The PDK used here is IHP SG13G2 with a modified .lib file: the timing, capacitance and power values were changed, while the .lef, .gds and wire RC files are unchanged. All results below are for the modified .lib, and differ from what the original PDK gives.

**src/rtl/pattern_matcher_pkg.sv**
```systemverilog
// Shared types and default sizes for the serial pattern matcher.
package pattern_matcher_pkg;

    typedef enum logic [1:0] {
        IDLE = 2'd0,   // unarmed, serial data ignored
        FILL = 2'd1,   // fewer than PAT_W valid bits held since arming/last match
        HUNT = 2'd2    // history full, comparing on every valid beat
    } state_e;

    localparam int DEF_PAT_W = 8;
    localparam int DEF_CNT_W = 8;

endpackage

```
**src/rtl/pattern_matcher_n_sat_counter.sv**
```systemverilog
// Saturating up-counter with a synchronous clear that beats increment.
module sat_counter #(
    parameter int CNT_W = 8
) (
    input  logic             i_clk,
    input  logic             i_rst_n,
    input  logic             i_inc,
    input  logic             i_clr,
    output logic [CNT_W-1:0] o_count
);

    logic [CNT_W-1:0] r_count;

    // Count up to all-ones and hold there; clear takes priority.
    always_ff @(posedge i_clk or negedge i_rst_n) begin
        if (!i_rst_n) begin
            r_count <= '0;
        end else if (i_clr) begin
            r_count <= '0;
        end else if (i_inc && (r_count != {CNT_W{1'b1}})) begin
            r_count <= r_count + CNT_W'(1);
        end
    end

    assign o_count = r_count;

endmodule

```
**src/rtl/pattern_matcher_n.sv**
```systemverilog
// Serial masked pattern detector with overlap control and a saturating
// match counter. History shifts in at the LSB, so bit PAT_W-1 is oldest.
module pattern_matcher_n
    import pattern_matcher_pkg::*;
#(
    parameter int PAT_W = DEF_PAT_W,
    parameter int CNT_W = DEF_CNT_W
) (
    input  logic             clk,
    input  logic             rst,
    input  logic             data_in,
    input  logic             input_valid,
    input  logic [PAT_W-1:0] pattern,
    input  logic [PAT_W-1:0] mask,
    input  logic             load_pattern,
    input  logic             overlap_en,
    input  logic             clear_count,
    output logic             match,
    output logic [CNT_W-1:0] match_count,
    output logic             armed
);

    localparam int                FC_W     = $clog2(PAT_W + 1);
    localparam logic [FC_W-1:0]   FILL_MAX = FC_W'(PAT_W);

    state_e           r_state, w_state_nxt;
    logic [PAT_W-1:0] r_hist, r_pat, r_mask, w_hist_shift;
    logic [FC_W-1:0]  r_fill, w_fill_nxt, w_fill_inc;
    logic             r_match, w_beat, w_hit;

    // Beat qualification and match decision on the would-be next history.
    // A load cycle never accepts its data bit.
    always_comb begin
        w_beat       = input_valid && (r_state != IDLE) && !load_pattern;
        w_hist_shift = {r_hist[PAT_W-2:0], data_in};
        w_fill_inc   = (r_fill == FILL_MAX) ? r_fill : r_fill + FC_W'(1);
        w_hit        = w_beat && (w_fill_inc == FILL_MAX) &&
                       (((w_hist_shift ^ r_pat) & r_mask) == '0);
    end

    // Next-state and fill-count logic.
    always_comb begin
        w_state_nxt = r_state;
        w_fill_nxt  = r_fill;
        case (r_state)
            IDLE: begin
                if (load_pattern) begin
                    w_state_nxt = FILL;
                    w_fill_nxt  = '0;
                end
            end
            FILL, HUNT: begin
                if (load_pattern) begin
                    w_state_nxt = FILL;
                    w_fill_nxt  = '0;
                end else if (w_beat) begin
                    if (w_hit && !overlap_en) begin
                        // Non-overlapping: next match needs PAT_W fresh bits.
                        w_state_nxt = FILL;
                        w_fill_nxt  = '0;
                    end else begin
                        w_fill_nxt  = w_fill_inc;
                        w_state_nxt = (w_fill_inc == FILL_MAX) ? HUNT : FILL;
                    end
                end
            end
            default: begin
                w_state_nxt = IDLE;
                w_fill_nxt  = '0;
            end
        endcase
    end

    // FSM state register.
    always_ff @(posedge clk or negedge rst) begin
        if (!rst) r_state <= IDLE;
        else      r_state <= w_state_nxt;
    end

    // Pattern capture, history shift, fill count and registered match pulse.
    always_ff @(posedge clk or negedge rst) begin
        if (!rst) begin
            r_pat   <= '0;
            r_mask  <= '0;
            r_hist  <= '0;
            r_fill  <= '0;
            r_match <= 1'b0;
        end else begin
            if (load_pattern) begin
                r_pat  <= pattern;
                r_mask <= mask;
                r_hist <= '0;
            end else if (w_beat) begin
                r_hist <= w_hist_shift;
            end
            r_fill  <= w_fill_nxt;
            r_match <= w_hit;
        end
    end

    sat_counter #(.CNT_W(CNT_W)) u_cnt (
        .i_clk   (clk),
        .i_rst_n (rst),
        .i_inc   (w_hit),
        .i_clr   (clear_count),
        .o_count (match_count)
    );

    assign match = r_match;
    assign armed = (r_state == FILL) || (r_state == HUNT);

endmodule

```
**config.mk**
```make
export PLATFORM = ihp-sg13g2
export DESIGN_NAME = pattern_matcher_n
export DESIGN_NICKNAME = d
export VERILOG_FILES = /design/src/rtl/pattern_matcher_pkg.sv /design/src/rtl/pattern_matcher_n_sat_counter.sv /design/src/rtl/pattern_matcher_n.sv
export SDC_FILE = /design/constraint.sdc
export NUM_CORES = 1
export LEC_CHECK = 0
export BUFFER_PORTS_ARGS = -buffer_cell sg13g2_buf_2
export CAP_MARGIN = 30
export CORE_MARGIN = 20
export CORE_UTILIZATION = 36
export DETAILED_ROUTE_END_ITERATION = 8
export GPL_ROUTABILITY_DRIVEN = 0
export LIB_FILES = /design/modified/sg13g2_stdcell_typ_1p20V_25C.lib
export SLEW_MARGIN = 10
export SYNTH_ARGS = -nofsm -noshare
export SYNTH_HDL_FRONTEND = slang
export SYNTH_HIERARCHICAL = 1
export SYNTH_SLANG_ARGS = --single-unit
export TNS_END_PERCENT = 50
```
**constraint.sdc**
```tcl
create_clock -name clk -period 3.5 [get_ports clk]
set_input_delay 0.525 -clock clk [delete_from_list [all_inputs] [get_ports clk]]
set_output_delay 0.525 -clock clk [all_outputs]
set_load 0.05 [all_outputs]
```
**ihp-sg13g2_excerpts/config.mk**
```make
# Excerpt of ihp-sg13g2/config.mk
# The design's config.mk overrides what is set with ?=.
export DONT_USE_CELLS += \
sg13g2_lgcp_1 \
sg13g2_sighold \
sg13g2_slgcp_1 \
sg13g2_dfrbp_2
export IO_PLACER_V ?= Metal2
export IO_PLACER_H ?= Metal3
export MIN_ROUTING_LAYER    ?= Metal2
export MAX_ROUTING_LAYER    ?= Metal5
```
**ihp-sg13g2_excerpts/tech.lef**
```lef
# Excerpt of ihp-sg13g2/lef/sg13g2_tech.lef
LAYER Metal1
  TYPE ROUTING ;
  DIRECTION HORIZONTAL ;
  PITCH 0.42 ;
  WIDTH 0.16 ;
END Metal1
LAYER Metal2
  TYPE ROUTING ;
  DIRECTION VERTICAL ;
  PITCH 0.48 ;
  WIDTH 0.20 ;
END Metal2
LAYER Metal3
  TYPE ROUTING ;
  DIRECTION HORIZONTAL ;
  PITCH 0.42 ;
  WIDTH 0.20 ;
END Metal3
LAYER Metal4
  TYPE ROUTING ;
  DIRECTION VERTICAL ;
  PITCH 0.48 ;
  WIDTH 0.20 ;
END Metal4
LAYER Metal5
  TYPE ROUTING ;
  DIRECTION HORIZONTAL ;
  PITCH 0.42 ;
  WIDTH 0.20 ;
END Metal5
# Excerpt of ihp-sg13g2/lef/sg13g2_stdcell.lef
SITE CoreSite
  CLASS CORE ;
  SIZE 0.48 BY 3.78 ;
END CoreSite
```
**ihp-sg13g2_excerpts/setRC.tcl**
```tcl
# Excerpt of ihp-sg13g2/setRC.tcl
# kohm/um and pF/um, for estimates until the routed wires are extracted.
set_layer_rc -layer Metal2 -resistance 2.53519E-03 -capacitance 1.69121E-04
set_layer_rc -layer Metal3 -resistance 1.54329E-03 -capacitance 1.82832E-04
set_layer_rc -layer Metal4 -resistance 6.31424E-04 -capacitance 1.66454E-04
set_layer_rc -layer Metal5 -resistance 6.84051E-04 -capacitance 8.57431E-05
set_wire_rc -signal -resistance 2.07259E-03 -capacitance 1.73072E-04
set_wire_rc -clock -resistance 2.48603E-03 -capacitance 1.44812E-04
```
**ihp-sg13g2_excerpts/modified/cells.lib**
```liberty
/* modified .lib (not the original values) */
/* Excerpt of the modified library that the flow read. It holds, for a selection of cell families,
   the type with the most total area after synthesis of the first run. Some cells of the worst setup
   path after synthesis of the first run are included. Some of that path's arcs have their delay
   table, with only the index points near the path's slews and loads. Where several tables fit an
   arc's edges, the slowest sets its delay; tables that set no delay on this path are left out. The
   other tables are samples, cut to their first index points. Everything else is left out. */
/* /design/modified/sg13g2_stdcell_typ_1p20V_25C.lib (modified) */
library (sg13g2_stdcell_typ_1p20V_25C) {
  delay_model : table_lookup;
  capacitive_load_unit (1,pf);
  leakage_power_unit : "1pW";
  time_unit : "1ns";
  voltage_unit : "1V";
  nom_voltage : 1.2;
  power_lut_template (POWER_7x7ds1) {
    variable_1 : input_transition_time;
    variable_2 : total_output_net_capacitance;
  }
  lu_table_template (TIMING_DELAY_7x7ds1) {
    variable_1 : input_net_transition;
    variable_2 : total_output_net_capacitance;
  }
  power_lut_template (passive_POWER_7x1ds1) {
    variable_1 : input_transition_time;
  }
  cell (sg13g2_a21oi_1) {
    area : 9.072;
    cell_leakage_power : 85.8578;
    pin (Y) {
      direction : "output";
      function : "!((A1*A2)+B1)";
      max_capacitance : 0.3;
      internal_power () {
        related_pin : "B1";
        rise_power (POWER_7x7ds1) {
          index_1 ("0.0186, 0.0966");
          index_2 ("0.001, 0.0234");
          values ( \
            "0.00207249, 0.002486", \
            "0.00201756, 0.00225601" \
          );
        }
      }
    }
    pin (A1) {
      direction : "input";
      capacitance : 0.00286322;
      rise_capacitance : 0.00283662;
      fall_capacitance : 0.00288982;
    }
    pin (A2) {
      direction : "input";
      capacitance : 0.00289702;
      rise_capacitance : 0.00294103;
      fall_capacitance : 0.002853;
    }
    pin (B1) {
      direction : "input";
      capacitance : 0.00273438;
      rise_capacitance : 0.00280136;
      fall_capacitance : 0.0026674;
    }
  }
  cell (sg13g2_a21oi_2) {
    area : 14.5152;
    pin (Y) {
      direction : "output";
      function : "!((A1*A2)+B1)";
      max_capacitance : 0.6;
      timing () {
        related_pin : "B1";
        timing_sense : negative_unate;
        timing_type : combinational;
        when : "(A1 * !A2)";
        cell_rise (TIMING_DELAY_7x7ds1) {
          index_1 ("0.174, 0.3294, 0.6408");
          index_2 ("0.001, 0.0468");
          values ( \
            "0.0649351, 0.197068", \
            "0.0813808, 0.24471", \
            "0.103766, 0.317583" \
          );
        }
      }
    }
    pin (A1) {
      direction : "input";
      capacitance : 0.00552239;
      rise_capacitance : 0.0054702;
      fall_capacitance : 0.00557456;
    }
    pin (A2) {
      direction : "input";
      capacitance : 0.00577627;
      rise_capacitance : 0.00586279;
      fall_capacitance : 0.00568974;
    }
    pin (B1) {
      direction : "input";
      capacitance : 0.0053581;
      rise_capacitance : 0.00549257;
      fall_capacitance : 0.00522363;
    }
  }
  cell (sg13g2_and2_1) {
    area : 9.072;
    cell_leakage_power : 121.097;
    pin (X) {
      direction : "output";
      function : "(A*B)";
      max_capacitance : 0.3;
      timing () {
        related_pin : "A";
        timing_sense : positive_unate;
        timing_type : combinational;
        cell_rise (TIMING_DELAY_7x7ds1) {
          index_1 ("0.0186, 0.0966, 0.174");
          index_2 ("0.001, 0.0234, 0.039");
          values ( \
            "0.0689494, 0.140485, 0.185936", \
            "0.102427, 0.174975, 0.220347", \
            "0.124395, 0.197803, 0.24341" \
          );
        }
      }
    }
    pin (A) {
      direction : "input";
      capacitance : 0.00213575;
      rise_capacitance : 0.00213727;
      fall_capacitance : 0.00213422;
    }
    pin (B) {
      direction : "input";
      capacitance : 0.00213034;
      rise_capacitance : 0.00217518;
      fall_capacitance : 0.0020855;
    }
  }
  cell (sg13g2_buf_1) {
    area : 7.2576;
    cell_leakage_power : 93.7694;
    pin (X) {
      direction : "output";
      function : "A";
      max_capacitance : 0.3;
      timing () {
        related_pin : "A";
        timing_sense : positive_unate;
        timing_type : combinational;
        cell_rise (TIMING_DELAY_7x7ds1) {
          index_1 ("0.0186, 0.0966");
          index_2 ("0.001, 0.0234");
          values ( \
            "0.0293235, 0.0680358", \
            "0.0489548, 0.0880445" \
          );
        }
      }
    }
    pin (A) {
      direction : "input";
      capacitance : 0.00174281;
      rise_capacitance : 0.0017654;
      fall_capacitance : 0.00172022;
    }
  }
  cell (sg13g2_dfrbpq_1) {
    area : 48.9888;
    cell_leakage_power : 439.044;
    pin (Q) {
      direction : "output";
      function : "IQ";
      max_capacitance : 0.3;
      timing () {
        related_pin : "CLK";
        timing_sense : non_unate;
        timing_type : rising_edge;
        cell_rise (TIMING_DELAY_7x7ds1) {
          index_1 ("0.0186, 0.0966");
          index_2 ("0.001, 0.0234");
          values ( \
            "0.164128, 0.232634", \
            "0.203577, 0.272687" \
          );
        }
      }
    }
    pin (CLK) {
      direction : "input";
      capacitance : 0.0026312;
      rise_capacitance : 0.00282088;
      fall_capacitance : 0.00240989;
      internal_power () {
        rise_power (passive_POWER_7x1ds1) {
          index_1 ("0.0186, 0.0966, 0.174");
          values ( \
            "0.00817463, 0.00788877, 0.00790831" \
          );
        }
      }
    }
    pin (D) {
      direction : "input";
      capacitance : 0.00134864;
      rise_capacitance : 0.00133905;
      fall_capacitance : 0.00135823;
    }
    pin (RESET_B) {
      direction : "input";
      capacitance : 0.00483233;
      rise_capacitance : 0.00484176;
      fall_capacitance : 0.00482446;
    }
    ff (IQ,IQN) {
      clear : "RESET_B'";
      clocked_on : "CLK";
      next_state : "D";
    }
  }
  cell (sg13g2_inv_1) {
    area : 5.4432;
    cell_leakage_power : 49.7725;
    pin (Y) {
      direction : "output";
      function : "!(A)";
      max_capacitance : 0.3;
      timing () {
        related_pin : "A";
        timing_sense : negative_unate;
        timing_type : combinational;
        cell_rise (TIMING_DELAY_7x7ds1) {
          index_1 ("0.0186, 0.0966, 0.174");
          index_2 ("0.001, 0.0234, 0.039");
          values ( \
            "0.0131614, 0.054334, 0.0820077", \
            "0.0254934, 0.0815226, 0.110299", \
            "0.031654, 0.103059, 0.135192" \
          );
        }
      }
    }
    pin (A) {
      direction : "input";
      capacitance : 0.00272408;
      rise_capacitance : 0.00277324;
      fall_capacitance : 0.00267492;
    }
  }
  cell (sg13g2_mux2_1) {
    area : 18.144;
    cell_leakage_power : 280.826;
    pin (X) {
      direction : "output";
      function : "(!S*A0)+(S*A1)";
      max_capacitance : 0.3;
      timing () {
        related_pin : "S";
        timing_sense : negative_unate;
        timing_type : combinational;
        when : "(A0 * !A1)";
        cell_rise (TIMING_DELAY_7x7ds1) {
          index_1 ("0.0186, 0.0966");
          index_2 ("0.001, 0.0234");
          values ( \
            "0.10285, 0.164476", \
            "0.132488, 0.194206" \
          );
        }
      }
      internal_power () {
        related_pin : "S";
        rise_power (POWER_7x7ds1) {
          index_1 ("0.0186, 0.0966");
          index_2 ("0.001, 0.0234, 0.039");
          values ( \
            "0.00798756, 0.00832249, 0.00834669", \
            "0.00790718, 0.00822512, 0.00827651" \
          );
        }
      }
    }
    pin (A0) {
      direction : "input";
      capacitance : 0.00291958;
      rise_capacitance : 0.00296416;
      fall_capacitance : 0.00287498;
    }
    pin (A1) {
      direction : "input";
      capacitance : 0.00302884;
      rise_capacitance : 0.00307325;
      fall_capacitance : 0.00298444;
    }
    pin (S) {
      direction : "input";
      capacitance : 0.00530283;
      rise_capacitance : 0.00535142;
      fall_capacitance : 0.00525423;
    }
  }
  cell (sg13g2_nand2_1) {
    area : 7.2576;
    cell_leakage_power : 67.4338;
    pin (Y) {
      direction : "output";
      function : "!(A*B)";
      max_capacitance : 0.3;
    }
    pin (A) {
      direction : "input";
      capacitance : 0.00300137;
      rise_capacitance : 0.00304475;
      fall_capacitance : 0.00295799;
    }
    pin (B) {
      direction : "input";
      capacitance : 0.00309724;
      rise_capacitance : 0.00321987;
      fall_capacitance : 0.00297461;
    }
  }
  cell (sg13g2_nand2_2) {
    area : 10.8864;
    pin (Y) {
      direction : "output";
      function : "!(A*B)";
      max_capacitance : 0.6;
      timing () {
        related_pin : "B";
        timing_sense : negative_unate;
        timing_type : combinational;
        cell_fall (TIMING_DELAY_7x7ds1) {
          index_1 ("0.0186, 0.0966");
          index_2 ("0.001, 0.0468, 0.078");
          values ( \
            "0.0301858, 0.119867, 0.179709", \
            "0.0516199, 0.153138, 0.213625" \
          );
        }
      }
    }
    pin (A) {
      direction : "input";
      capacitance : 0.00581528;
      rise_capacitance : 0.00591159;
      fall_capacitance : 0.00571899;
    }
    pin (B) {
      direction : "input";
      capacitance : 0.00594166;
      rise_capacitance : 0.0061904;
      fall_capacitance : 0.00569291;
    }
  }
  cell (sg13g2_nor2_1) {
    area : 7.2576;
    cell_leakage_power : 110.288;
    pin (Y) {
      direction : "output";
      function : "!(A+B)";
      max_capacitance : 0.3;
    }
    pin (A) {
      direction : "input";
      capacitance : 0.00331434;
      rise_capacitance : 0.00328328;
      fall_capacitance : 0.00334541;
    }
    pin (B) {
      direction : "input";
      capacitance : 0.00318178;
      rise_capacitance : 0.00326212;
      fall_capacitance : 0.00310142;
    }
  }
  cell (sg13g2_nor3_1) {
    area : 9.072;
    pin (Y) {
      direction : "output";
      function : "!(A+B+C)";
      max_capacitance : 0.3;
      timing () {
        related_pin : "A";
        timing_sense : negative_unate;
        timing_type : combinational;
        cell_rise (TIMING_DELAY_7x7ds1) {
          index_1 ("0.0966, 0.174");
          index_2 ("0.001, 0.0234");
          values ( \
            "0.0583338, 0.172701", \
            "0.0671865, 0.185069" \
          );
        }
      }
    }
    pin (A) {
      direction : "input";
      capacitance : 0.00328197;
      rise_capacitance : 0.00323744;
      fall_capacitance : 0.00332648;
    }
    pin (B) {
      direction : "input";
      capacitance : 0.00329426;
      rise_capacitance : 0.00328379;
      fall_capacitance : 0.00330475;
    }
    pin (C) {
      direction : "input";
      capacitance : 0.00315965;
      rise_capacitance : 0.00324404;
      fall_capacitance : 0.00307526;
    }
  }
  cell (sg13g2_o21ai_1) {
    area : 9.072;
    cell_leakage_power : 192.493;
    pin (Y) {
      direction : "output";
      function : "!((A1+A2)*B1)";
      max_capacitance : 0.3;
      timing () {
        related_pin : "A1";
        timing_sense : negative_unate;
        timing_type : combinational;
        cell_rise (TIMING_DELAY_7x7ds1) {
          index_1 ("0.0186, 0.0966, 0.174");
          index_2 ("0.001, 0.0234, 0.039");
          values ( \
            "0.0407733, 0.136412, 0.2019", \
            "0.0581625, 0.15618, 0.22184", \
            "0.0694692, 0.173097, 0.238997" \
          );
        }
      }
    }
    pin (A1) {
      direction : "input";
      capacitance : 0.00269724;
      rise_capacitance : 0.00277134;
      fall_capacitance : 0.00262314;
    }
    pin (A2) {
      direction : "input";
      capacitance : 0.00267248;
      rise_capacitance : 0.00282203;
      fall_capacitance : 0.00252293;
    }
    pin (B1) {
      direction : "input";
      capacitance : 0.0025677;
      rise_capacitance : 0.0026397;
      fall_capacitance : 0.00249571;
    }
  }
  cell (sg13g2_or3_1) {
    area : 12.7008;
    cell_leakage_power : 148.746;
    pin (X) {
      direction : "output";
      function : "(A+B+C)";
      max_capacitance : 0.3;
      timing () {
        related_pin : "A";
        timing_sense : positive_unate;
        timing_type : combinational;
        cell_rise (TIMING_DELAY_7x7ds1) {
          index_1 ("0.0186, 0.0966, 0.174");
          index_2 ("0.001, 0.0234, 0.039");
          values ( \
            "0.0639108, 0.130875, 0.174148", \
            "0.104388, 0.171742, 0.214976", \
            "0.131907, 0.200342, 0.243538" \
          );
        }
      }
    }
    pin (A) {
      direction : "input";
      capacitance : 0.00241263;
      rise_capacitance : 0.00242247;
      fall_capacitance : 0.0024028;
    }
    pin (B) {
      direction : "input";
      capacitance : 0.0023507;
      rise_capacitance : 0.00238487;
      fall_capacitance : 0.00231652;
    }
    pin (C) {
      direction : "input";
      capacitance : 0.00223486;
      rise_capacitance : 0.00232443;
      fall_capacitance : 0.00214531;
    }
  }
  cell (sg13g2_xor2_1) {
    area : 14.5152;
    cell_leakage_power : 192.21;
    pin (X) {
      direction : "output";
      function : "(A^B)";
      max_capacitance : 0.3;
      timing () {
        related_pin : "A";
        timing_sense : positive_unate;
        timing_type : combinational;
        when : "!B";
        cell_fall (TIMING_DELAY_7x7ds1) {
          index_1 ("0.0186, 0.0966");
          index_2 ("0.001, 0.0234");
          values ( \
            "0.0666192, 0.113384", \
            "0.0886023, 0.136138" \
          );
        }
      }
    }
    pin (A) {
      direction : "input";
      capacitance : 0.0063198;
      rise_capacitance : 0.00639502;
      fall_capacitance : 0.00624457;
    }
    pin (B) {
      direction : "input";
      capacitance : 0.00564917;
      rise_capacitance : 0.00573845;
      fall_capacitance : 0.0055599;
    }
  }
}
```
Results with the modified .lib:
# ---- Use of the excerpt's cells after synthesis of the first run
# lib_cell count area_um2
set synth_cells_by_type {}
lappend synth_cells_by_type {dfrbpq_1 38 1861.6}
lappend synth_cells_by_type {mux2_1 18 326.6}
lappend synth_cells_by_type {a21oi_1 17 154.2}
lappend synth_cells_by_type {nand2_1 21 152.4}
lappend synth_cells_by_type {xor2_1 9 130.6}
lappend synth_cells_by_type {nor2_1 16 116.1}
lappend synth_cells_by_type {o21ai_1 8 72.6}
lappend synth_cells_by_type {buf_1 5 36.3}
lappend synth_cells_by_type {nor3_1 4 36.3}
lappend synth_cells_by_type {inv_1 6 32.7}
lappend synth_cells_by_type {and2_1 3 27.2}
lappend synth_cells_by_type {or3_1 2 25.4}
lappend synth_cells_by_type {a21oi_2 1 14.5}
lappend synth_cells_by_type {nand2_2 1 10.9}
lappend synth_cells_by_type {{other types (13)} 28 313.8}
lappend synth_cells_by_type {total 177 3311.2}

# ---- Slew, load and delay along the worst setup path after synthesis of the first run
# Ideal clock, no wire load.
dict set report synth_launch {
  path_type {input-to-reg}
  input_arrival_ns 0.5250
}
# lib_cell pins edges input_transition_ns load_cap_pF arc_delay_ns
set synth_arcs {}
lappend synth_arcs {xor2_1 A->X fall->fall 0.0000 0.0029 0.0653}
lappend synth_arcs {a22oi_1 A2->Y fall->rise 0.0332 0.0032 0.0642}
lappend synth_arcs {nand4_1 D->Y rise->fall 0.0556 0.0089 0.1428}
lappend synth_arcs {nor3_1 A->Y fall->rise 0.1216 0.0096 0.1054}
lappend synth_arcs {nand4_1 D->Y rise->fall 0.0918 0.0144 0.1940}
lappend synth_arcs {a21oi_2 B1->Y fall->rise 0.2022 0.0151 0.1103}
lappend synth_arcs {nand2_2 B->Y rise->fall 0.0913 0.0052 0.0595}
lappend synth_arcs {mux2_1 S->X fall->rise 0.0635 0.0013 0.1208}
dict set report synth_capture {
  arrival_ns 1.3874
  t_required_ns 3.3775
  slack_ns 1.9900
}

Results with the modified .lib:
==> impl.org, run 1 <==
** Worst setup path
- Terminus of the critical flop-to-flop path :: u_cnt/o_count[4]
- Delay of the slowest critical-path stage :: 0.23 ns
- Among all stages on the critical path, the largest delay is contributed by sg13g2_nand4_1.
- Among the stages of the critical path, the cell type that occurs most often is sg13g2_nand4_1.
- Path type of the worst setup path :: primary input to register
- Critical path startpoint category :: primary input
- The worst register-to-register path begins at r_hist[2].
- Setup slack on the worst reg-to-reg path comes out at 2.17 ns.
- Data arrival time at the worst-slack endpoint :: 1.56 ns
- The worst setup path is captured at a register.
- Of all nets on the critical path, the largest fanout is 4.
- The critical path goes through buf_2, xor2_1, a22oi_1, nand4_1, nor3_1, nand4_1, a21oi_2, nand2_2, mux2_1.
- Req. time, crit path :: 3.50 ns
- Reg2Reg Depth :: 8

** STA
- Final Max Tran Viols :: 0
- The max-fanout violation count was 0.
- Crit share post-route :: 0.447
- The final hold violation count is 0.
- For the pin with the worst max-slew slack, the measured transition is 0.285 ns.
- In the final timing run, aggregate negative setup slack is 0 ns.
- Timing would allow up to 0.639 GHz.
- Setup violations remaining at the end of the flow were counted as 0.
- Unrepaired setup endpoints after global routing :: no
- Measured against its own limit, the worst slew margin works out to 0.886.
- Clock period minus final worst setup slack :: 1.57 ns
- Worst clock skew :: 0.00127 ns

** Final layout
- Layout Area Growth over Synthesis :: 13.5%
- Total of fill cells in the finished design :: 522
- Net count of the finished layout :: 248
- In the final layout, the share of cells above drive strength 1 is 0.196.
- The multi-input combinational cells in the finished layout cover a total of 1340 sq um.
- Sequential cell area :: 1860 sq um
- Count of antenna diodes in the layout :: 0

** Route
- Via count normalized by instance count :: 6.00
- Metal2 routed wirelength after detailed routing :: 2980 um
- Number of design-rule violations left by the first detailed-router iteration :: 81
- Sum of Metal3 wire segment lengths after detailed routing :: 2430 um
- The routed design has 5450 um of wire.
- Metal4 wire length :: 35 um
- Antenna-violating nets left :: 0
- For this block, the via count after detailed routing is 1,349.
- In the routed design, unresolved DRC markers number 0.
- WL per Instance :: 24.2 um
- The first TritonRoute pass finished after 4 iterations.

** Logic synthesis
- Yosys instantiated no cell more often than sg13g2_dfrbpq_1.
- Synthesized netlist cell count :: 177
- Post-synthesis share of cell area spent on xor and xnor gates :: 0.0526
- By area the synthesized netlist is led by sg13g2_dfrbpq_1 56%, sg13g2_mux2_1 9.9%, sg13g2_a21oi_1 4.7%, sg13g2_nand2_1 4.6%, sg13g2_xor2_1 3.9%.
- Summing every instance area after synthesis gives 3310 sq um.
- Yosys top cell by area :: sg13g2_dfrbpq_1
- In the synthesized netlist the dominant register cell turns out to be sg13g2_dfrbpq_1.
- Fraction of the mapped netlist area in compound gates :: 0.0865
- Synth Warn # :: 4
- Distinct cell type count after synthesis :: 27
- Of the total synthesized cell area, the portion taken by AND, OR, NAND and NOR gates is 0.167.
- FF+latch count, synth :: 38
- The number of nets in the synthesized netlist is 200.
- After synthesis, the mean cell area works out to 18.7 sq um.
- Fraction of the yosys area taken by sequential cells :: 0.562
- Portion of synthesized cell area occupied by the leading cell type :: 0.562
- The commonest cells after synthesis are 38 x sg13g2_dfrbpq_1, 21 x sg13g2_nand2_1, 18 x sg13g2_mux2_1.
- Measured against the total synthesized area, the mux share comes to 0.0986.
- After synthesis, the largest family of logic cells by area is simple AND/OR/NAND/NOR gates.

** Hold path
- Worst Min Path Start :: r_mask[2]
- Cell depth of the worst min-delay path :: 2
- Min-Delay Path Class :: register to register
- The path with the worst hold slack has its endpoint at r_mask[2].

** CTS
- CTS tree :: done
- Cell at the root of the clock tree :: sg13g2_buf_4
- For this design, the CTS-stage hold fixing added 0 buffers.
- Post-CTS repair changed the size of 0 cells.
- CTS H-tree lvls :: 3
- Clock slew at reported path FFs :: 0.02 ns
- The number of clock buffers added by TritonCTS is 9.
- No sink is reached through more buffers than the 2 on the longest clock path.
- The clock reaches the later pin of the worst-skew pair after 0.12 ns.
- After clock tree synthesis, the setup repair step added 0 buffers.
- Sinks on the clock net :: 38

** Power
- The analysis attributes to cell leakage a power of 449 nW.
- Dividing total power by cell area gives a power density of 186 nW/um^2.
- The design draws 0.698 mW.
- Worst supply voltage drop on vdd :: 1.42 mV

** Floorplanning
- The die is 136 um tall.
- Measured along the x axis, the die boundary spans 136 um.
- After floorplanning, the core was divided into 24 placement rows.
- Starting density of the core :: 0.382
- During I/O placement, the number of pins put on the boundary was 33.
- Core footprint :: 8670 sq um
- The floorplan step defined a die boundary enclosing 18,500 sq um.
- N_taps :: 0

** GRT
- For this run, global-route usage on Metal2 was measured as 0.108.
- The via count of the first global-routing pass is 1,416.
- For this run, global-route usage on Metal3 was measured as 0.0689.
- Number of antenna violations at the first check in global routing :: 0
- The first global-routing pass estimated 8670 um of wire.
- Global routing's busiest layer :: Metal2
- Across every metal layer, demand over resource in global routing totals 0.0432.
- GRT Metal4 Usage :: 0
- Summed over all layers, the global routing overflow is 0.
- Maximum number of pins on one net before global-route repair :: 9

** Placed design
- Detailed placement finished with a half-perimeter wire length of 4280 um.
- Buffers added on ports :: 32

** Job
- The tool flagged a number of max-cap violations equal to 0.

** Outcome
- The run finished with clean final reports.
## registers in the layout (all words and copies together) (netlist names)
signal	count
u_cnt/o_count	8
r_hist	7
match	1
r_fill	4
r_pat	8
r_mask	8
r_state	2
## through the flow
step           instance area, sq um  instances  worst slack (ns)  hold slack, ns   util
6_report                       3760        225              1.93           0.258  0.434
5_1_grt                        3760        225              1.83           0.270  0.434
4_1_cts                        3760        225              1.93           0.261  0.434
3_5_place_dp                   3620        214              1.81           0.253  0.418
3_3_place_gp                   3620        214              1.85           0.253  0.418
2_1_floorplan                  3310        177              1.99           0.242      -
## cell usage in the layout (no fill, tap or decap), types with 4 or more instances in the layout
| cell | instances |
|---|---|
| sg13g2_nor2_1 | 16 |
| sg13g2_dfrbpq_1 | 38 |
| sg13g2_nand3_1 | 4 |
| sg13g2_a21oi_1 | 17 |
| sg13g2_nor3_1 | 4 |
| sg13g2_mux2_1 | 18 |
| sg13g2_xor2_1 | 9 |
| sg13g2_nand2_1 | 21 |
| sg13g2_buf_4 | 9 |
| sg13g2_nor2b_1 | 5 |
| sg13g2_buf_2 | 32 |
| sg13g2_inv_1 | 8 |
| sg13g2_o21ai_1 | 8 |
| sg13g2_buf_1 | 13 |
## where the power goes
| group | switching (mW) | internal [mW] |
|---|---|---|
| combinational | 0.0337 | 0.0277 |
| clock | 0.0882 | 0.0845 |
| sequential | 0.0110 | 0.452 |
| total | 0.133 | 0.564 |
## worst max path at each step
stage / from / to / slack [ns] / depth (start not counted)
after global routing: data_in / u_cnt/o_count[4] / 1.83 / 9
after CTS: data_in / u_cnt/o_count[4] / 1.93 / 9
after detailed placement: data_in / u_cnt/o_count[4] / 1.81 / 9
after floorplan: data_in / u_cnt/o_count[4] / 1.99 / 8
final: data_in / u_cnt/o_count[4] / 1.93 / 9
after global placement: data_in / u_cnt/o_count[4] / 1.85 / 9
## cell families after synthesis
logic type / count (synthesis)
simple gates: 65
buf+inv: 14
mux: 18
compound gates: 30
flops: 38
xor+xnor: 12
## critical path, delay by kind of cell
kind	cells	cell delay, ns
compound gates	2	0.22
buf+inv	1	0.04
mux	1	0.12
xor+xnor	1	0.07
simple gates	4	0.59
## layout make-up
class | instances | area share
Sequential cell | 38 | 0.495
Inverter | 6 | 0.00869
Clock buffer | 9 | 0.0347
Clock inverter | 2 | 0.00290
Timing Repair Buffer | 45 | 0.102
Multi-Input combinational cell | 125 | 0.356
## layer usage
layer / share of wire / vias up
Metal1: - / 726
Metal2: 0.55 / 612
Metal3: 0.45 / 11
Metal4: 0.0064 / 0
Metal5: 0 / -
Power figures use the tool's default switching activity.
==> run 2, diff against run 1 <==
Clock period 3.5 ns to 1.6 ns, I/O delays scaled along.
Results with the modified .lib:
==> run 2 against run 1 <==
  * Sequential power is 120% higher
  * Critical path type is now register to register
  * First-iteration DRC count shrank 14%
  * Global-route usage shrank 0.17 points
  * Clock-buffer cell count unchanged
  * Core utilization stayed put
  * Final area unchanged
  * Routed wire length down 2.6%
  * Combinational power is 120% higher
  * Clock power up 120%
==> impl.org, run 2 (synthesis gave the netlist of run 1 again) <==
** Floorplanning
- The flow inserted 0 tap cells.
- Die area :: 18,500 sq um
- 33 I/O pins were placed.
- The initialized floorplan defines 24 standard-cell rows.
- Die boundary width :: 136 um
- The initial utilization of the core area, before any placement, comes to 0.382.
- In this run the vertical extent of the chip is 136 um.
- Core footprint :: 8670 sq um

** CTS
- Buffers inserted during clock tree synthesis total 9.
- Later-pin clock latency in the skew report :: 0.12 ns
- In this run the deepest clock path goes through 2 buffers.
- The H-tree was split into 3 levels.
- Sinks on the clock net :: 38
- Post-CTS Repair Setup Buffers :: 0
- Post-CTS repair changed the size of 0 cells.
- Clock slew at reported path FFs :: 0.02 ns
- CTS tree :: done
- Cell at the root of the clock tree :: sg13g2_buf_4
- # hold bufs at CTS :: 0

** GRT
- For this run the aggregate overflow at the end of global routing stands at 0.
- The first global-routing pass estimated 8280 um of wire.
- Metal2 Track Usage GR :: 0.101
- Metal3 Usage GRT :: 0.0687
- Number of antenna violations at the first check in global routing :: 0
- The via count of the first global-routing pass was 1,362.
- In the global route stage, overall resource usage came out at 0.0415.
- GRT Metal4 Usage :: 0
- Metal2 is the most crowded layer.
- Entering global routing, the biggest net connects 9 pins.

** Worst setup path
- Req. time, crit path :: 1.59 ns
- By startpoint and endpoint, the worst setup path is classified as register to register.
- Register-to-register setup slack :: 0.28 ns
- Cell repeated most along the worst path :: sg13g2_nand4_1
- Max stage delay cell, worst path :: sg13g2_nand4_1
- Delay of the slowest critical-path stage :: 0.23 ns
- The number of buffers and inverters on the critical path is 0.
- CP Cell Sequence :: xor2_1, a22oi_1, nand4_1, nor3_1, nand4_1, a21oi_2, nand2_2, mux2_1
- Reg2Reg Depth :: 8
- Critical path startpoint category :: register
- Category of cells accounting for the largest share of critical-path delay :: simple AND/OR/NAND/NOR gates
- Data arrival time at the worst-slack endpoint :: 1.31 ns
- Terminus of the critical flop-to-flop path :: u_cnt/o_count[4]
- In this run the worst path has a maximum fanout of 4.
- Endpoint class of the critical path :: register
- In this run the critical register-to-register path is launched from r_hist[2].

** STA
- Number of max-fanout violations in the final report :: 0
- The max-slew violation count came to 0.
- Setup violations remaining at the end of the flow were counted as 0.
- Clock period minus final worst setup slack :: 1.32 ns
- Crit share post-route :: 0.824
- Final total negative setup slack :: 0 ns
- Headroom to the max-slew limit :: 0.895
- Unrepaired setup endpoints after global routing :: no
- The clock arrives with 0.00289 ns of skew.
- Count of final hold-check violations :: 0
- Highest clock rate :: 0.759 GHz
- At the pin with the least slew margin, the transition time is 0.263 ns.

** Hold path
- In this run the most critical hold path is launched from clear_count.
- Cell depth of the worst min-delay path :: 2
- Worst Hold End :: u_cnt/o_count[7]
- In this run the worst hold path is classified as primary input to register.

** Final layout
- Sequential cell area :: 1860 sq um
- Summing all non-filler instances in the final layout gives an area of 3760 sq um.
- Total of fill cells in the finished design :: 535
- Ratio of cells with drive above 1 in the final layout :: 0.196
- The number of antenna diodes in the final layout is 0.
- Leaving out fill and tap cells, the most frequent cells in the layout are 38 x sg13g2_dfrbpq_1, 32 x sg13g2_buf_2, 21 x sg13g2_nand2_1.
- The library cell used most frequently in the layout, excluding fill and tap cells, is sg13g2_dfrbpq_1.
- Layout Area Growth over Synthesis :: 13.5%
- Net count of the finished layout :: 248
- The multi-input combinational cells in the finished layout cover a total of 1340 sq um.
- The finished layout holds 225 standard cells, fillers aside.

** Route
- Summed over all layers, the routed wires come to 5310 um.
- Total number of vias :: 1,300
- Using the TritonRoute via totals, the vias-per-cell ratio works out to 5.78.
- For this block, the initial DRC count from the detailed router was 70.
- Antenna-violating nets left :: 0
- The first TritonRoute pass finished after 4 iterations.
- WL per Instance :: 23.6 um
- After detailed routing, the number of remaining DRC violations is 0.

** Power
- Worst supply voltage drop on vdd :: 2.99 mV
- Leakage :: 445 nW
- For this design the ratio of total power to cell area is 405 nW/um^2.

** Placed design
- Once placement finished, the instance area stood at 3620 sq um.
- After legalization and detailed placement, the total HPWL measured 4190 um.
- Including well taps, the total number of placed cells is 214.
- Buffers added on ports :: 32

** Outcome
- Outcome :: finished, final reports clean

** Job
- Count of max-cap constraint violations :: 0
run 2: cell counts in the layout (fill, tap and decap cells not counted):
No cell type changed its count.
run 2: layout make-up:
| class | count | share of cell area |
|---|---|---|
| flip-flops and latches | 38 | 0.495 |
| multi-input cells | 125 | 0.356 |
| repair buffers | 45 | 0.102 |
| clock buffers | 9 | 0.0347 |
| inverters | 6 | 0.00869 |
| clock inverters | 2 | 0.00290 |
run 2: how the worst max path moves through the flow:
stage | from | endpoint | slack, ns | cells after the start
floorplan | data_in | u_cnt/o_count[4] | 0.38 | 8
global placement | data_in | u_cnt/o_count[4] | 0.24 | 9
detailed placement | data_in | u_cnt/o_count[4] | 0.23 | 9
CTS | r_hist[2] | u_cnt/o_count[4] | 0.28 | 8
global route | r_hist[2] | u_cnt/o_count[4] | 0.18 | 8
finish | r_hist[2] | u_cnt/o_count[4] | 0.28 | 8
run 2: metrics by stage:
step	worst slack (ns)	total power, mW	utilization	hold WS [ns]
finish	0.282	1.52	0.434	0.240
global route	0.184	1.58	0.434	0.236
CTS	0.284	1.54	0.434	0.236
detailed placement	0.225	1.15	0.418	0.258
global placement	0.243	1.15	0.418	0.255
floorplan	0.375	1.10	-	0.242
run 2: report_power, final:
group          internal [mW]  total (mW)  switching [mW]
registers              0.989        1.01          0.0239
logic                 0.0605       0.133          0.0724
clock network          0.185       0.378           0.193
run 2: routing by layer:
metal   vias to the layer above  wire length [um]  part of all wire
Metal1                      728                 -                 -
Metal2                      566              2850              0.54
Metal3                        6              2440              0.46
Metal4                        0                25            0.0047
Metal5                        -                 0                 0
==> run 3, diff against run 2 <==
Clock period 1.6 ns to 1.1 ns, I/O delays scaled along.
Results with the modified .lib:
==> run 3 against run 2 <==
  * Final area increased by 3.9%
  * Fmax increased by 20%
  * Clock power increased by 62%
  * Cell count increased by 7.6%
==> impl.org, run 3 (synthesis gave the netlist of run 1 again) <==
** Final layout
- Excluding fillers, the count of instances in the completed layout stands at 242.
- Ratio of cells with drive above 1 in the final layout :: 0.215
- The library cell used most frequently in the layout, excluding fill and tap cells, is sg13g2_dfrbpq_1.
- The library cells used most frequently in the layout, excluding fill and tap cells, are 35 x sg13g2_dfrbpq_1, 33 x sg13g2_buf_2, 29 x sg13g2_buf_1.
- After filler insertion, the fill cell instance count of the layout stands at 532.
- The net count of the finished layout is 260.
- The area growth from synthesis to layout is 18.0%.
- Across the whole layout, storage elements account for 1870 sq um.
- Count of antenna diodes in the layout :: 0
- Once layout is complete, the utilization of the core stands at 0.451.
- Total area of multi-input combinational cells :: 1360 sq um

** Power
- Portion of total power attributed to sequential cells :: 0.640
- The share of total power dissipated in combinational logic is 0.092.
- Summed over all nets, the switching power comes to 0.442 mW.
- Design internal power :: 1.85 mW
- Worst supply voltage drop on vdd :: 3.84 mV
- Power per cell area :: 586 nW/um^2
- In this run the static leakage power is 431 nW.
- Switching share of power :: 0.193
- The share of total power dissipated in the clock network is 0.267.

** Job
- The tool flagged a number of max-cap violations equal to 0.

** Outcome
- Outcome :: finished, final reports clean

** Placed design
- At the placement stage, the worst setup path has a slack of -0.0255 ns.
- During placement, the flow inserted port buffers numbering 32.
- In this run, placement finished with an instance count of 224.
- Detailed placement finished with a half-perimeter wire length of 4370 um.

** GRT
- Metal3 Usage GRT :: 0.0697
- Number of antenna violations at the first check in global routing :: 0
- Global route total overflow :: 0
- Total global routing track utilization :: 0.0450
- GRT Metal4 Usage :: 0
- Metal2 is the most crowded layer.
- Vias in the first global route :: 1,405
- The first global-routing pass estimated 8890 um of wire.
- For this run, global-route usage on Metal2 was measured as 0.116.
- Maximum number of pins on one net before global-route repair :: 9

** STA
- Setup repair after global routing could not meet its margin everywhere.
- Worst setup margin :: 0.00593 ns
- Setup-violating endpoint count in the final report :: 0
- Count of final hold-check violations :: 0
- Highest clock rate :: 0.914 GHz
- The routed design could run at a clock period as short as 1.09 ns.
- Of the available clock period, the critical path in the final layout requires 0.995.
- Final Max Tran Viols :: 0
- The max-fanout violation count is 0.
- For the final database, setup skew stands at 0.00362 ns.
- For the pin with the worst max-slew slack, the measured transition is 0.274 ns.
- Headroom to the max-slew limit :: 0.891

** Floorplanning
- Vertical die dimension :: 136 um
- The die covers 18,500 sq um.
- N_taps :: 0
- Core footprint :: 8670 sq um
- In this run the core area contains 24 standard-cell rows.
- Ports placed on the boundary :: 33
- Starting density of the core :: 0.382
- Die boundary width :: 136 um

** Worst setup path
- Endpoint class of the critical path :: register
- Path type of the worst setup path :: register to register
- Along the worst path, the maximum fanout reaches 3.
- Critical path startpoint category :: register
- STA puts the critical path data required time at 1.10 ns.
- The worst register-to-register path ends at u_cnt/o_count[4].
- Counting cells, the worst reg-to-reg path comes to 9.
- Register-to-register setup slack :: 0.006 ns
- Startpoint of the worst register-to-register path :: r_hist[6]
- STA puts the critical path data arrival time at 1.09 ns.

** CTS
- Later-pin clock latency in the skew report :: 0.12 ns
- The tree is rooted in a sg13g2_buf_4.
- No sink is reached through more buffers than the 2 on the longest clock path.
- The clock net in this run drives a total of 38 sinks.
- CTS H-tree lvls :: 3
- The number of hold buffers added after CTS was 0.
- Clock slew at reported path FFs :: 0.02 ns
- CTS tree :: done
- Number of clock buffers inserted by TritonCTS :: 9

** Route
- WL per Instance :: 23.3 um
- Across all layers, the routed design uses 1,360 vias.
- Final WL :: 5640 um
- First-pass DRT Iterations :: 4
- Antenna-violating nets left :: 0
- Number of design-rule violations left by the first detailed-router iteration :: 87
- For this run, design rule violations remaining after detail routing come to 0.
- After detailed routing, the number of vias per cell comes to 5.62.

** Hold path
- Worst Min Path Start :: clear_count
- The path with the worst hold slack has its endpoint at u_cnt/o_count[3].
- The worst hold path was traced through 2 stages.
- Min-Delay Path Class :: primary input to register
[run 3: timing repair]
action	4_1_cts	5_1_grt
setup buffers	1	1
setup endpoints to repair	1	7
pin swaps	4	4
resized for setup	0	6
[run 3: through the flow]
step           power (mW)  cell area (sq um)  TNS (ns)  hold WS [ns]
3_3_place_gp         1.68               3690   -0.0111         0.256
2_1_floorplan        1.60               3310   -0.0844         0.242
3_5_place_dp         1.69               3690   -0.0255         0.251
5_1_grt              2.39               3910    -0.238         0.152
4_1_cts              2.31               3880         0         0.156
6_report             2.29               3910         0         0.160
[run 3: area by class of cell]
cell class / count / area share
inverter: 6 / 0.00836
clock buffer: 14 / 0.0427
timing repair buffer: 57 / 0.121
multi-input combinational: 125 / 0.347
sequential: 38 / 0.478
clock inverter: 2 / 0.00279
[run 3: critical path, cell delays in order, from the launching register on]
cell and delay (ns):
sg13g2_dfrbpq_2 0.19, sg13g2_xor2_1 0.08, sg13g2_a22oi_1 0.10, sg13g2_nand4_1 0.16, sg13g2_nor3_2 0.07, sg13g2_nand4_1 0.08
sg13g2_buf_2 0.06, sg13g2_a21oi_2 0.05, sg13g2_nand2_2 0.05, sg13g2_mux2_1 0.12
[run 3: worst max-delay path by stage]
| stage | slack [ns] | start | end | depth (start not counted) |
|---|---|---|---|---|
| after floorplan | -0.05 | r_pat[0] | u_cnt/o_count[4] | 8 |
| after global placement | -0.01 | data_in | u_cnt/o_count[5] | 10 |
| after detailed placement | -0.03 | data_in | u_cnt/o_count[5] | 10 |
| after CTS | 0.004 | r_hist[2] | u_cnt/o_count[5] | 9 |
| after global routing | -0.06 | r_hist[6] | u_cnt/o_count[5] | 9 |
| final | 0.006 | r_hist[6] | u_cnt/o_count[4] | 9 |
[run 3: power groups by stage]
stage,Clock [mW],Combinational [mW],Sequential (mW)
after global routing,0.686,0.234,1.47
after floorplan,0,0.131,1.47
after global placement,0,0.208,1.48
after detailed placement,0,0.212,1.48
after CTS,0.633,0.213,1.47
final,0.612,0.211,1.47
[run 3: layer usage]
layer   part of all wire  routed length (um)  vias to the layer above
Metal5            0.0021                  12                        -
Metal4            0.0037                  21                        4
Metal3              0.41                2340                       21
Metal2              0.58                3270                      579
Metal1                 -                   -                      756
